File: src/rtl/game_pkg.sv
// Shared game types and constants: player identities, attack-unit state encoding,
// board geometry and the LFSR seed.
package game_pkg;

  typedef enum logic [1:0] {
    NONE = 2'b00,
    P1   = 2'b01,
    P2   = 2'b10
  } player_t;

  typedef enum logic [1:0] {
    ST_IDLE,
    ST_AIM,
    ST_EXPIRED,
    ST_SHOT
  } atk_state_t;

  localparam int         BOARD_N   = 5;
  localparam logic [7:0] LFSR_SEED = 8'hA5;

endpackage

File: src/rtl/turn_attack_unit_lfsr8.sv
// Free-running 8-bit Fibonacci LFSR (taps 8,6,5,4); the seed is non-zero so the
// sequence never locks up.
module lfsr8 #(
  parameter logic [7:0] SEED = 8'hA5
) (
  input  logic       clk,
  input  logic       rst,
  output logic [7:0] value
);

  logic [7:0] q;

  // NOTE: sequential state uses non-blocking assignments so every register
  // samples the values from before the edge, independent of statement order.
  always_ff @(posedge clk or posedge rst) begin
    if (rst) q <= SEED;
    else     q <= {q[6:0], q[7] ^ q[5] ^ q[4] ^ q[3]};
  end

  assign value = q;

endmodule

File: src/rtl/turn_attack_unit.sv
// Per-turn attack engine beside the game-control FSM: cursor aiming, turn timer,
// timeout handling and LFSR-driven random shots.
module turn_attack_unit #(
  parameter int TURN_CYCLES = 750000000,
  parameter int BOARD_N     = game_pkg::BOARD_N,
  parameter int CW          = 3
) (
  input  logic          clk,
  input  logic          rst,
  input  logic          en_attack_p1,
  input  logic          en_attack_p2,
  input  logic          en_attack_random,
  input  logic          en_check,
  input  logic          btn_up,
  input  logic          btn_down,
  input  logic          btn_left,
  input  logic          btn_right,
  input  logic          btn_fire,
  output logic [CW-1:0] cursor_x,
  output logic [CW-1:0] cursor_y,
  output logic [CW-1:0] attack_x,
  output logic [CW-1:0] attack_y,
  output logic          attack_valid,
  output logic          end_attack_p1,
  output logic          end_attack_p2,
  output logic          timeout,
  output logic [1:0]    current_player
);
  import game_pkg::*;

  localparam int TW = (TURN_CYCLES > 1) ? $clog2(TURN_CYCLES) : 1;

  function automatic logic [CW-1:0] step_axis(input logic [CW-1:0] v,
                                              input logic inc, input logic dec);
    if (inc && !dec)      return (v == CW'(BOARD_N - 1)) ? '0 : v + CW'(1);
    else if (dec && !inc) return (v == '0) ? CW'(BOARD_N - 1) : v - CW'(1);
    else                  return v;
  endfunction

  function automatic logic [CW-1:0] fold(input logic [3:0] v);
    return CW'(int'(v) % BOARD_N);
  endfunction

  atk_state_t    state_q, state_d;
  player_t       player_q, player_d, req, shot_player;
  logic [CW-1:0] cur_x_q, cur_x_d, cur_y_q, cur_y_d;
  logic [CW-1:0] atk_x_q, atk_x_d, atk_y_q, atk_y_d, shot_x, shot_y;
  logic [TW-1:0] timer_q, timer_d;
  logic          valid_q, valid_d, end1_q, end1_d, end2_q, end2_d;
  logic          timeout_q, timeout_d, rnd_q;
  logic          start, shoot, rnd_rise;
  logic [7:0]    lfsr;

  lfsr8 #(.SEED(LFSR_SEED)) u_lfsr (
    .clk   (clk),
    .rst   (rst),
    .value (lfsr)
  );

  // Player 1 wins when both enables are (illegally) high together.
  assign req      = en_attack_p1 ? P1 : (en_attack_p2 ? P2 : NONE);
  // Random shots trigger on the first cycle of the request only, so a held
  // request never produces a second shot.
  assign rnd_rise = en_attack_random && !rnd_q;

  always_ff @(posedge clk or posedge rst) begin
    if (rst) begin
      state_q   <= ST_IDLE;
      player_q  <= NONE;
      cur_x_q   <= '0;
      cur_y_q   <= '0;
      atk_x_q   <= '0;
      atk_y_q   <= '0;
      timer_q   <= '0;
      valid_q   <= 1'b0;
      end1_q    <= 1'b0;
      end2_q    <= 1'b0;
      timeout_q <= 1'b0;
      rnd_q     <= 1'b0;
    end else begin
      state_q   <= state_d;
      player_q  <= player_d;
      cur_x_q   <= cur_x_d;
      cur_y_q   <= cur_y_d;
      atk_x_q   <= atk_x_d;
      atk_y_q   <= atk_y_d;
      timer_q   <= timer_d;
      valid_q   <= valid_d;
      end1_q    <= end1_d;
      end2_q    <= end2_d;
      timeout_q <= timeout_d;
      rnd_q     <= en_attack_random;
    end
  end

  always_comb begin
    // NOTE: every variable gets a default before the case so no path can
    // leave one unassigned and infer a latch.
    state_d     = state_q;
    player_d    = player_q;
    cur_x_d     = cur_x_q;
    cur_y_d     = cur_y_q;
    atk_x_d     = atk_x_q;
    atk_y_d     = atk_y_q;
    timer_d     = timer_q;
    timeout_d   = timeout_q;
    valid_d     = 1'b0;
    end1_d      = 1'b0;
    end2_d      = 1'b0;
    start       = 1'b0;
    shoot       = 1'b0;
    shot_x      = cur_x_q;
    shot_y      = cur_y_q;
    shot_player = player_q;

    case (state_q)
      ST_IDLE: begin
        if (req != NONE) start = 1'b1;
        else if (rnd_rise) begin
          shoot       = 1'b1;
          shot_x      = fold(lfsr[3:0]);
          shot_y      = fold(lfsr[7:4]);
          shot_player = P2;
        end
      end
      ST_AIM: begin
        cur_x_d = step_axis(cur_x_q, btn_right, btn_left);
        cur_y_d = step_axis(cur_y_q, btn_down, btn_up);
        if (timer_q != '0) timer_d = timer_q - TW'(1);
        // Fire on the last cycle of the turn still counts as a normal shot.
        if (btn_fire) shoot = 1'b1;
        else if (timer_q == '0) begin
          timeout_d = 1'b1;
          state_d   = ST_EXPIRED;
        end
      end
      ST_EXPIRED: begin
        if (rnd_rise) begin
          shoot  = 1'b1;
          shot_x = fold(lfsr[3:0]);
          shot_y = fold(lfsr[7:4]);
        end
      end
      ST_SHOT: begin
        // Player is held here while the FSM checks the result; only a hand-over
        // to the other side (human or automatic player 2) starts a new shot.
        if (req != NONE && req != player_q) start = 1'b1;
        else if (rnd_rise && player_q != P2) begin
          shoot       = 1'b1;
          shot_x      = fold(lfsr[3:0]);
          shot_y      = fold(lfsr[7:4]);
          shot_player = P2;
        end
      end
      default: state_d = ST_IDLE;
    endcase

    if (start) begin
      state_d  = ST_AIM;
      player_d = req;
      cur_x_d  = '0;
      cur_y_d  = '0;
      timer_d  = TW'(TURN_CYCLES - 1);
    end
    if (shoot) begin
      state_d   = ST_SHOT;
      player_d  = shot_player;
      atk_x_d   = shot_x;
      atk_y_d   = shot_y;
      valid_d   = 1'b1;
      end1_d    = (shot_player == P1);
      end2_d    = (shot_player == P2);
      timeout_d = 1'b0;
    end
  end

  assign cursor_x       = cur_x_q;
  assign cursor_y       = cur_y_q;
  assign attack_x       = atk_x_q;
  assign attack_y       = atk_y_q;
  assign attack_valid   = valid_q;
  assign end_attack_p1  = end1_q;
  assign end_attack_p2  = end2_q;
  assign timeout        = timeout_q;
  assign current_player = player_q;

endmodule

File: config.mk
export PLATFORM = asap7
export DESIGN_NAME = turn_attack_unit
export DESIGN_NICKNAME = d
export VERILOG_FILES = /design/src/rtl/game_pkg.sv /design/src/rtl/turn_attack_unit_lfsr8.sv /design/src/rtl/turn_attack_unit.sv
export SDC_FILE = /design/constraint.sdc
export NUM_CORES = 1
export LEC_CHECK = 0
export BUFFER_PORTS_ARGS = -buffer_cell BUFx2_ASAP7_75t_R
export CORE_ASPECT_RATIO = 1.5
export CORE_MARGIN = 1
export CORE_UTILIZATION = 55
export CORNER = WC
export CTS_BUF_LIST = BUFx16f_ASAP7_75t_R
export CTS_CLUSTER_SIZE = 8
export DETAILED_ROUTE_END_ITERATION = 16
export PLACE_DENSITY_LB_ADDON = 0.08
export SKIP_LAST_GASP = 1
export SYNTH_ARGS = -nofsm -noshare
export SYNTH_HDL_FRONTEND = slang
export SYNTH_SLANG_ARGS = --single-unit
File: constraint.sdc
# times in ps, capacitances in fF
create_clock -name clk -period 760 [get_ports clk]
set_input_delay 114 -clock clk [delete_from_list [all_inputs] [get_ports clk]]
set_output_delay 114 -clock clk [all_outputs]
set_load 1 [all_outputs]
==> results of run 1 <==
[power breakdown]
group	switching [mW]	leakage, nW	internal, mW
sequential	0.0227	137	0.0788
combinational	0.0609	443	0.0524
clock	0.0307	65.4	0.0640
total	0.114	645	0.195
[critical path, stage by stage (launching register included)]
cell and delay [ps]:
DFFASRHQNx1 126, AND4x2 93, NAND2x1 19, OR5x1 86, NAND2x1 122, OA211x2 77, OR2x2 29
[state kept, by name, summed over array words and instances, names as in the netlist]
name,flops
attack_valid,1
attack_x,3
attack_y,3
current_player,2
cursor_x,3
cursor_y,3
end_attack_p1,1
end_attack_p2,1
rnd_q,1
state_q,2
timeout,1
timer_q,30
u_lfsr.value,8
[cell usage after synthesis (5+ instances only)]
cell type and count:
INVx1 57, AND4x1 12, AND5x1 11, AO32x1 6
DFFASRHQNx1 59, NOR2x1 13, BUFx2 11, OAI21x1 16
XNOR2x2 10, AO21x1 19, AND3x1 25, AND2x2 17
OA21x2 23, BUFx3 5, NAND2x1 30, OA211x2 13
OR2x2 5, AOI21x1 21, OR3x1 11
[cells by family (layout without fill, tap and decap cells)]
family | count (synthesis) | after routing | synth area share
and+or+nand+nor | 131 | 131 | 0.225
DFF | 59 | 59 | 0.413
other | 1 | 59 | 0.000808
xor gates and xnor gates | 11 | 11 | 0.0326
AOI/OAI and AO/OA | 114 | 114 | 0.246
buffers and inverters | 79 | 100 | 0.0830
[cell usage in the layout (no fill, tap or decap), types with 11 or more instances in the layout]
cell type and count:
OR3x1 11, AND3x1 25, TIEHIx1 59, INVx1 59, AND2x2 17, BUFx2 29
AND5x1 11, DFFASRHQNx1 59, AOI21x1 21, NAND2x1 30, OA21x2 23, OA211x2 13
OAI21x1 16, AO21x1 19, AND4x1 12, NOR2x1 13
[worst max-delay path by stage]
stage	from	endpoint	slack, ps
floorplan	timer_q[21]$_DFFE_PP0P_	timer_q[14]$_DFFE_PP0P_	261
global route	timer_q[0]$_DFFE_PP0P_	timer_q[8]$_DFFE_PP0P_	153
global placement	timer_q[0]$_DFFE_PP0P_	timer_q[5]$_DFFE_PP0P_	181
finish	timer_q[0]$_DFFE_PP0P_	timer_q[8]$_DFFE_PP0P_	173
CTS	timer_q[0]$_DFFE_PP0P_	timer_q[8]$_DFFE_PP0P_	174
detailed placement	timer_q[0]$_DFFE_PP0P_	timer_q[5]$_DFFE_PP0P_	175
[area by class of cell]
type                            instances  area (um2)
Tie cell                               59        2.58
Timing Repair Buffer                   29        2.11
Clock buffer                            9        2.89
Sequential cell                        59        22.4
Multi-Input combinational cell        256        27.2
Clock inverter                          4       0.190
Tap cell                               88        2.57
Fill cell                             540        33.1
Inverter                               58        2.58
[metal layers]
layer / vias to the layer above / share of wire / track usage
M1: 1466 / - / -
M2: 2146 / 0.33 / 0.182
M3: 187 / 0.57 / 0.203
M4: 33 / 0.069 / 0.0272
M5: 0 / 0.029 / 0.0274
M6: 0 / 0 / 0
M7: - / 0 / 0
[stage by stage]
step / instance area [um2] / hold slack [ps]
after CTS: 62.5 / 56.9
after global placement: 59.4 / 84.7
after global routing: 62.5 / 56.3
after detailed placement: 59.4 / 85.1
final: 62.5 / 57.3
after floorplan: 56.7 / 80.9
==> impl_metrics.tcl, run 1 <==
set metrics [dict create \
    cts_post_setup_buffers_inserted 0 \
    final_nets 483 \
    worst_pin_slew_ps 242 \
    max_cap_viol_count 0 \
    grt_max_degree 45 \
    outcome "completed" \
    dpl.hpwl_um 722 \
    avgSynthCellArea_um2 0.137 \
    start_kind "flip-flop" \
    num_vias 3832 \
    synth_cell_types 35 \
    cts-resized-gates 0 \
    ys_warn_count 1 \
    endpoint_kind "flip-flop" \
    rows 44 \
    grt_pass1_wl_um 1670 \
    skew_ps 4.24 \
    max_freq_mhz 1700 \
    drc 0 \
    wl_per_cell_um 1.75 \
    path_class "flip-flop to flip-flop" \
    antenna_cells 0 \
    drt-total-wl_um 984 \
    drt_pass1_iterations 5 \
    clk_latency_ps 64 \
    setup_tns_ps 0 \
    period_needed_ps 587 \
    grt_overflow 0 \
    leakage_nw 645 \
    portBuffers 27 \
    holdPathStages 1 \
    async_flop_share 1.00 \
    die_area_um2 143 \
    synth_seq_cells 59 \
    ios 29 \
    initial_utilization 0.566 \
    holdCritStartpoint "en_attack_random" \
    cp_max_fo 16 \
    setup_slack_ps 173 \
    rsz0062_at_grt "false" \
    die_y_um 14.1 \
    die_w_um 10.1 \
    final_util 0.654 \
    cts_hold_buf 0 \
    cp.required_ps 791 \
    hold_end "rnd_q$_DFF_PP0_" \
    drt_iter0_drc 103 \
    ff2ff_path_depth 6 \
    irDropWorstVdd_mv 1.42 \
    grtUsageTotal 0.0910 \
    cts_tree "done" \
    area_growth_pct 15.5 \
    synthFlopType "DFFASRHQNx1" \
    dp_cells 549 \
    wl_m2_um 326 \
    r2r-start "timer_q[0]$_DFFE_PP0P_" \
    synth_top_area_share 0.413 \
    regToRegEndpoint "timer_q[8]$_DFFE_PP0P_" \
    hold_viol 0 \
    cts.htree.levels 3 \
    clkTransAtPathRegs_ps 13 \
    period_share 0.773 \
    cts_root_buffer "BUFx16f" \
    cp.arrival_ps 619 \
    r2r_slack_ps 173 \
    powerDensity_mw_per_mm2 4960 \
    ys_seq_area_frac 0.413 \
    slew_violations 0 \
    avgViaCountPerCell 6.82 \
    synthCells 395 \
    core_area_um2 95.6 \
    place_ws_ps 175 \
    max_slew_margin 0.243 \
    synth_area_leaders "DFFASRHQNx1 (41%), NAND2x1 (4.8%), INVx1 (4.6%), AOI21x1 (4.5%), OA21x2 (4.3%)" \
    total_power_mw 0.310 \
    drive_above_1_share 0.249 \
    gp_congestion 0.550 \
    clock-sinks 59 \
    grt_pass1_vias 3651 \
    ant_nets 0 \
    hp-class "input port to flip-flop" \
    wl_m4_um 68 \
    syn_area_um2 54.1 \
    setup_viol 0 \
    synth_top_area_cell "DFFASRHQNx1" \
    cts_buffers 9 \
    fin_cells 562 \
    dr_wl_m3_um 559 \
    clockBufferDepth 2 \
]
(Power assumes the default switching activity.)
==> inputs of run 2 (changes only) <==
clock period = 590 ps   (was 760 ps; I/O delays follow)
==> run 2 against run 1 <==
Worst hold slack got worse by 24 ps. Clock skew decreased by 0.097 ps. Utilization increased by 0.81 points. Global-route usage increased by 0.14 points. Wire length increased by 2.1%. Clock-buffer cell count unchanged. Critical endpoint is now timer_q[26]$_DFFE_PP0P_. Fmax increased by 12%.
==> impl_metrics.tcl, run 2 (synthesized netlist as in run 1, its figures left out) <==
set metrics [dict create \
    grt_max_degree 45 \
    dpl.hpwl_um 738 \
    dr_wl_m3_um 571 \
    max_freq_mhz 1910 \
    ios 29 \
    p_clk_frac 0.301 \
    grt_pass1_vias 3725 \
    grt_overflow 0 \
    setup_tns_ps 0 \
    clockBufferDepth 2 \
    die_area_um2 143 \
    largest_register "timer_q" \
    hold_viol 0 \
    cp_max_fo 29 \
    switchingPower_mw 0.149 \
    cts_buffers 9 \
    cts_post_setup_buffers_inserted 0 \
    cp.arrival_ps 555 \
    leakage_nw 660 \
    skew_ps 4.14 \
    regToRegEndpoint "timer_q[26]$_DFFE_PP0P_" \
    cts_root_buffer "BUFx16f" \
    rows 44 \
    endpoint_kind "flip-flop" \
    final_cell_mix "DFFASRHQNx1 (59), TIEHIx1 (59), INVx1 (57)" \
    hp-class "input port to flip-flop" \
    ant_nets 0 \
    power_frac_seq 0.305 \
    max_slew_margin 0.328 \
    wl_per_cell_um 1.76 \
    outcome "completed" \
    die_y_um 14.1 \
    avgViaCountPerCell 6.79 \
    cts_tree "done" \
    period_share 0.888 \
    hold_end "rnd_q$_DFF_PP0_" \
    drive_above_1_share 0.269 \
    die_w_um 10.1 \
    cts-resized-gates 0 \
    holdPathStages 1 \
    grtUsageTotal 0.0923 \
    fillCellCount 534 \
    grt_pass1_wl_um 1670 \
    antenna_cells 0 \
    worst_pin_slew_ps 215 \
    max_cap_viol_count 0 \
    clk_latency_ps 64 \
    cts.htree.levels 3 \
    rsz0062_at_grt "false" \
    p_int_mw 0.256 \
    cts_hold_buf 0 \
    final_nets 494 \
    core_area_um2 95.6 \
    wl_m2_um 329 \
    r2r-start "timer_q[20]$_DFFE_PP0P_" \
    holdCritStartpoint "en_attack_random" \
    post_dp_cell_area_um2 60.2 \
    drc 0 \
    sw_frac_of_total 0.368 \
    wl_m4_um 66 \
    drt-total-wl_um 1010 \
    period_needed_ps 524 \
    irDropWorstVdd_mv 2.20 \
    clkTransAtPathRegs_ps 13 \
    combPwrFrac 0.395 \
    setup_viol 0 \
    powerDensity_mw_per_mm2 6420 \
    postLayoutCellArea_um2 63.3 \
    initial_utilization 0.566 \
    area_growth_pct 16.9 \
    cp.required_ps 620 \
    start_kind "flip-flop" \
    largest_register_ffs 30 \
    r2r_slack_ps 66 \
    portBuffers 27 \
    slew_violations 0 \
    drt_pass1_iterations 4 \
    clock-sinks 59 \
    drt_iter0_drc 122 \
    num_vias 3886 \
    gp_congestion 0.572 \
    path_class "flip-flop to flip-flop" \
    ff2ff_path_depth 6 \
]
-- run 2: cell types whose count changed in the layout (fill, tap and decap cells not counted) --
cell and delta:
BUFx2 +11, INVx1 -2, INVx2 +1
-- run 2: per-layer routing --
metal | track usage | part of all wire | vias to the layer above
M1 | - | - | 1487
M2 | 0.174 | 0.33 | 2198
M3 | 0.212 | 0.57 | 166
M4 | 0.0212 | 0.066 | 35
M5 | 0.0380 | 0.037 | 0
M6 | 0 | 0 | 0
M7 | 0 | 0 | -
-- run 2: critical path, stage by stage, from the launching register on --
cell,delay (ps)
DFFASRHQNx1,103
AND4x2,77
NAND3x1,20
OR5x1,91
AND2x2,93
NAND2x1,57
OA21x2,43
-- run 2: area by class of cell --
cell class / instances / area (um2) / share of cell area
multi-input combinational: 256 / 27.2 / 0.430
sequential: 59 / 22.4 / 0.353
timing repair buffer: 40 / 2.92 / 0.0461
clock buffer: 9 / 2.89 / 0.0456
inverter: 58 / 2.58 / 0.0408
tie: 59 / 2.58 / 0.0408
tap: 88 / 2.57 / 0.0406
clock inverter: 3 / 0.160 / 0.00253
-- run 2: worst max-delay path by stage --
stage / start / end / slack, ps / cells after the start
global route: timer_q[20]$_DFFE_PP0P_ / timer_q[26]$_DFFE_PP0P_ / 53 / 6
detailed placement: timer_q[20]$_DFFE_PP0P_ / timer_q[26]$_DFFE_PP0P_ / 78 / 6
finish: timer_q[20]$_DFFE_PP0P_ / timer_q[26]$_DFFE_PP0P_ / 66 / 6
global placement: timer_q[20]$_DFFE_PP0P_ / timer_q[26]$_DFFE_PP0P_ / 76 / 6
CTS: timer_q[20]$_DFFE_PP0P_ / timer_q[26]$_DFFE_PP0P_ / 73 / 6
floorplan: timer_q[21]$_DFFE_PP0P_ / timer_q[14]$_DFFE_PP0P_ / 91 / 8
-- run 2: stage by stage --
stage                     utilization  hold WS [ps]  instances  setup slack, ps  power (mW)
after floorplan                     -          69.6        453             90.8       0.263
after global placement          0.630          85.0        560             75.9       0.283
after detailed placement        0.630          87.2        560             78.1       0.285
after CTS                       0.662          30.5        572             72.9       0.408
after global routing            0.662          31.0        572             52.8       0.422
final                           0.662          32.8        572             65.9       0.407
-- run 2: power groups by stage --
| stage | combinational, mW | sequential, mW | clock, mW |
|---|---|---|---|
| 4_1_cts | 0.161 | 0.124 | 0.123 |
| 3_3_place_gp | 0.158 | 0.125 | 0 |
| 2_1_floorplan | 0.147 | 0.115 | 0 |
| 3_5_place_dp | 0.160 | 0.125 | 0 |
| 5_1_grt | 0.170 | 0.126 | 0.126 |
| 6_report | 0.160 | 0.124 | 0.122 |
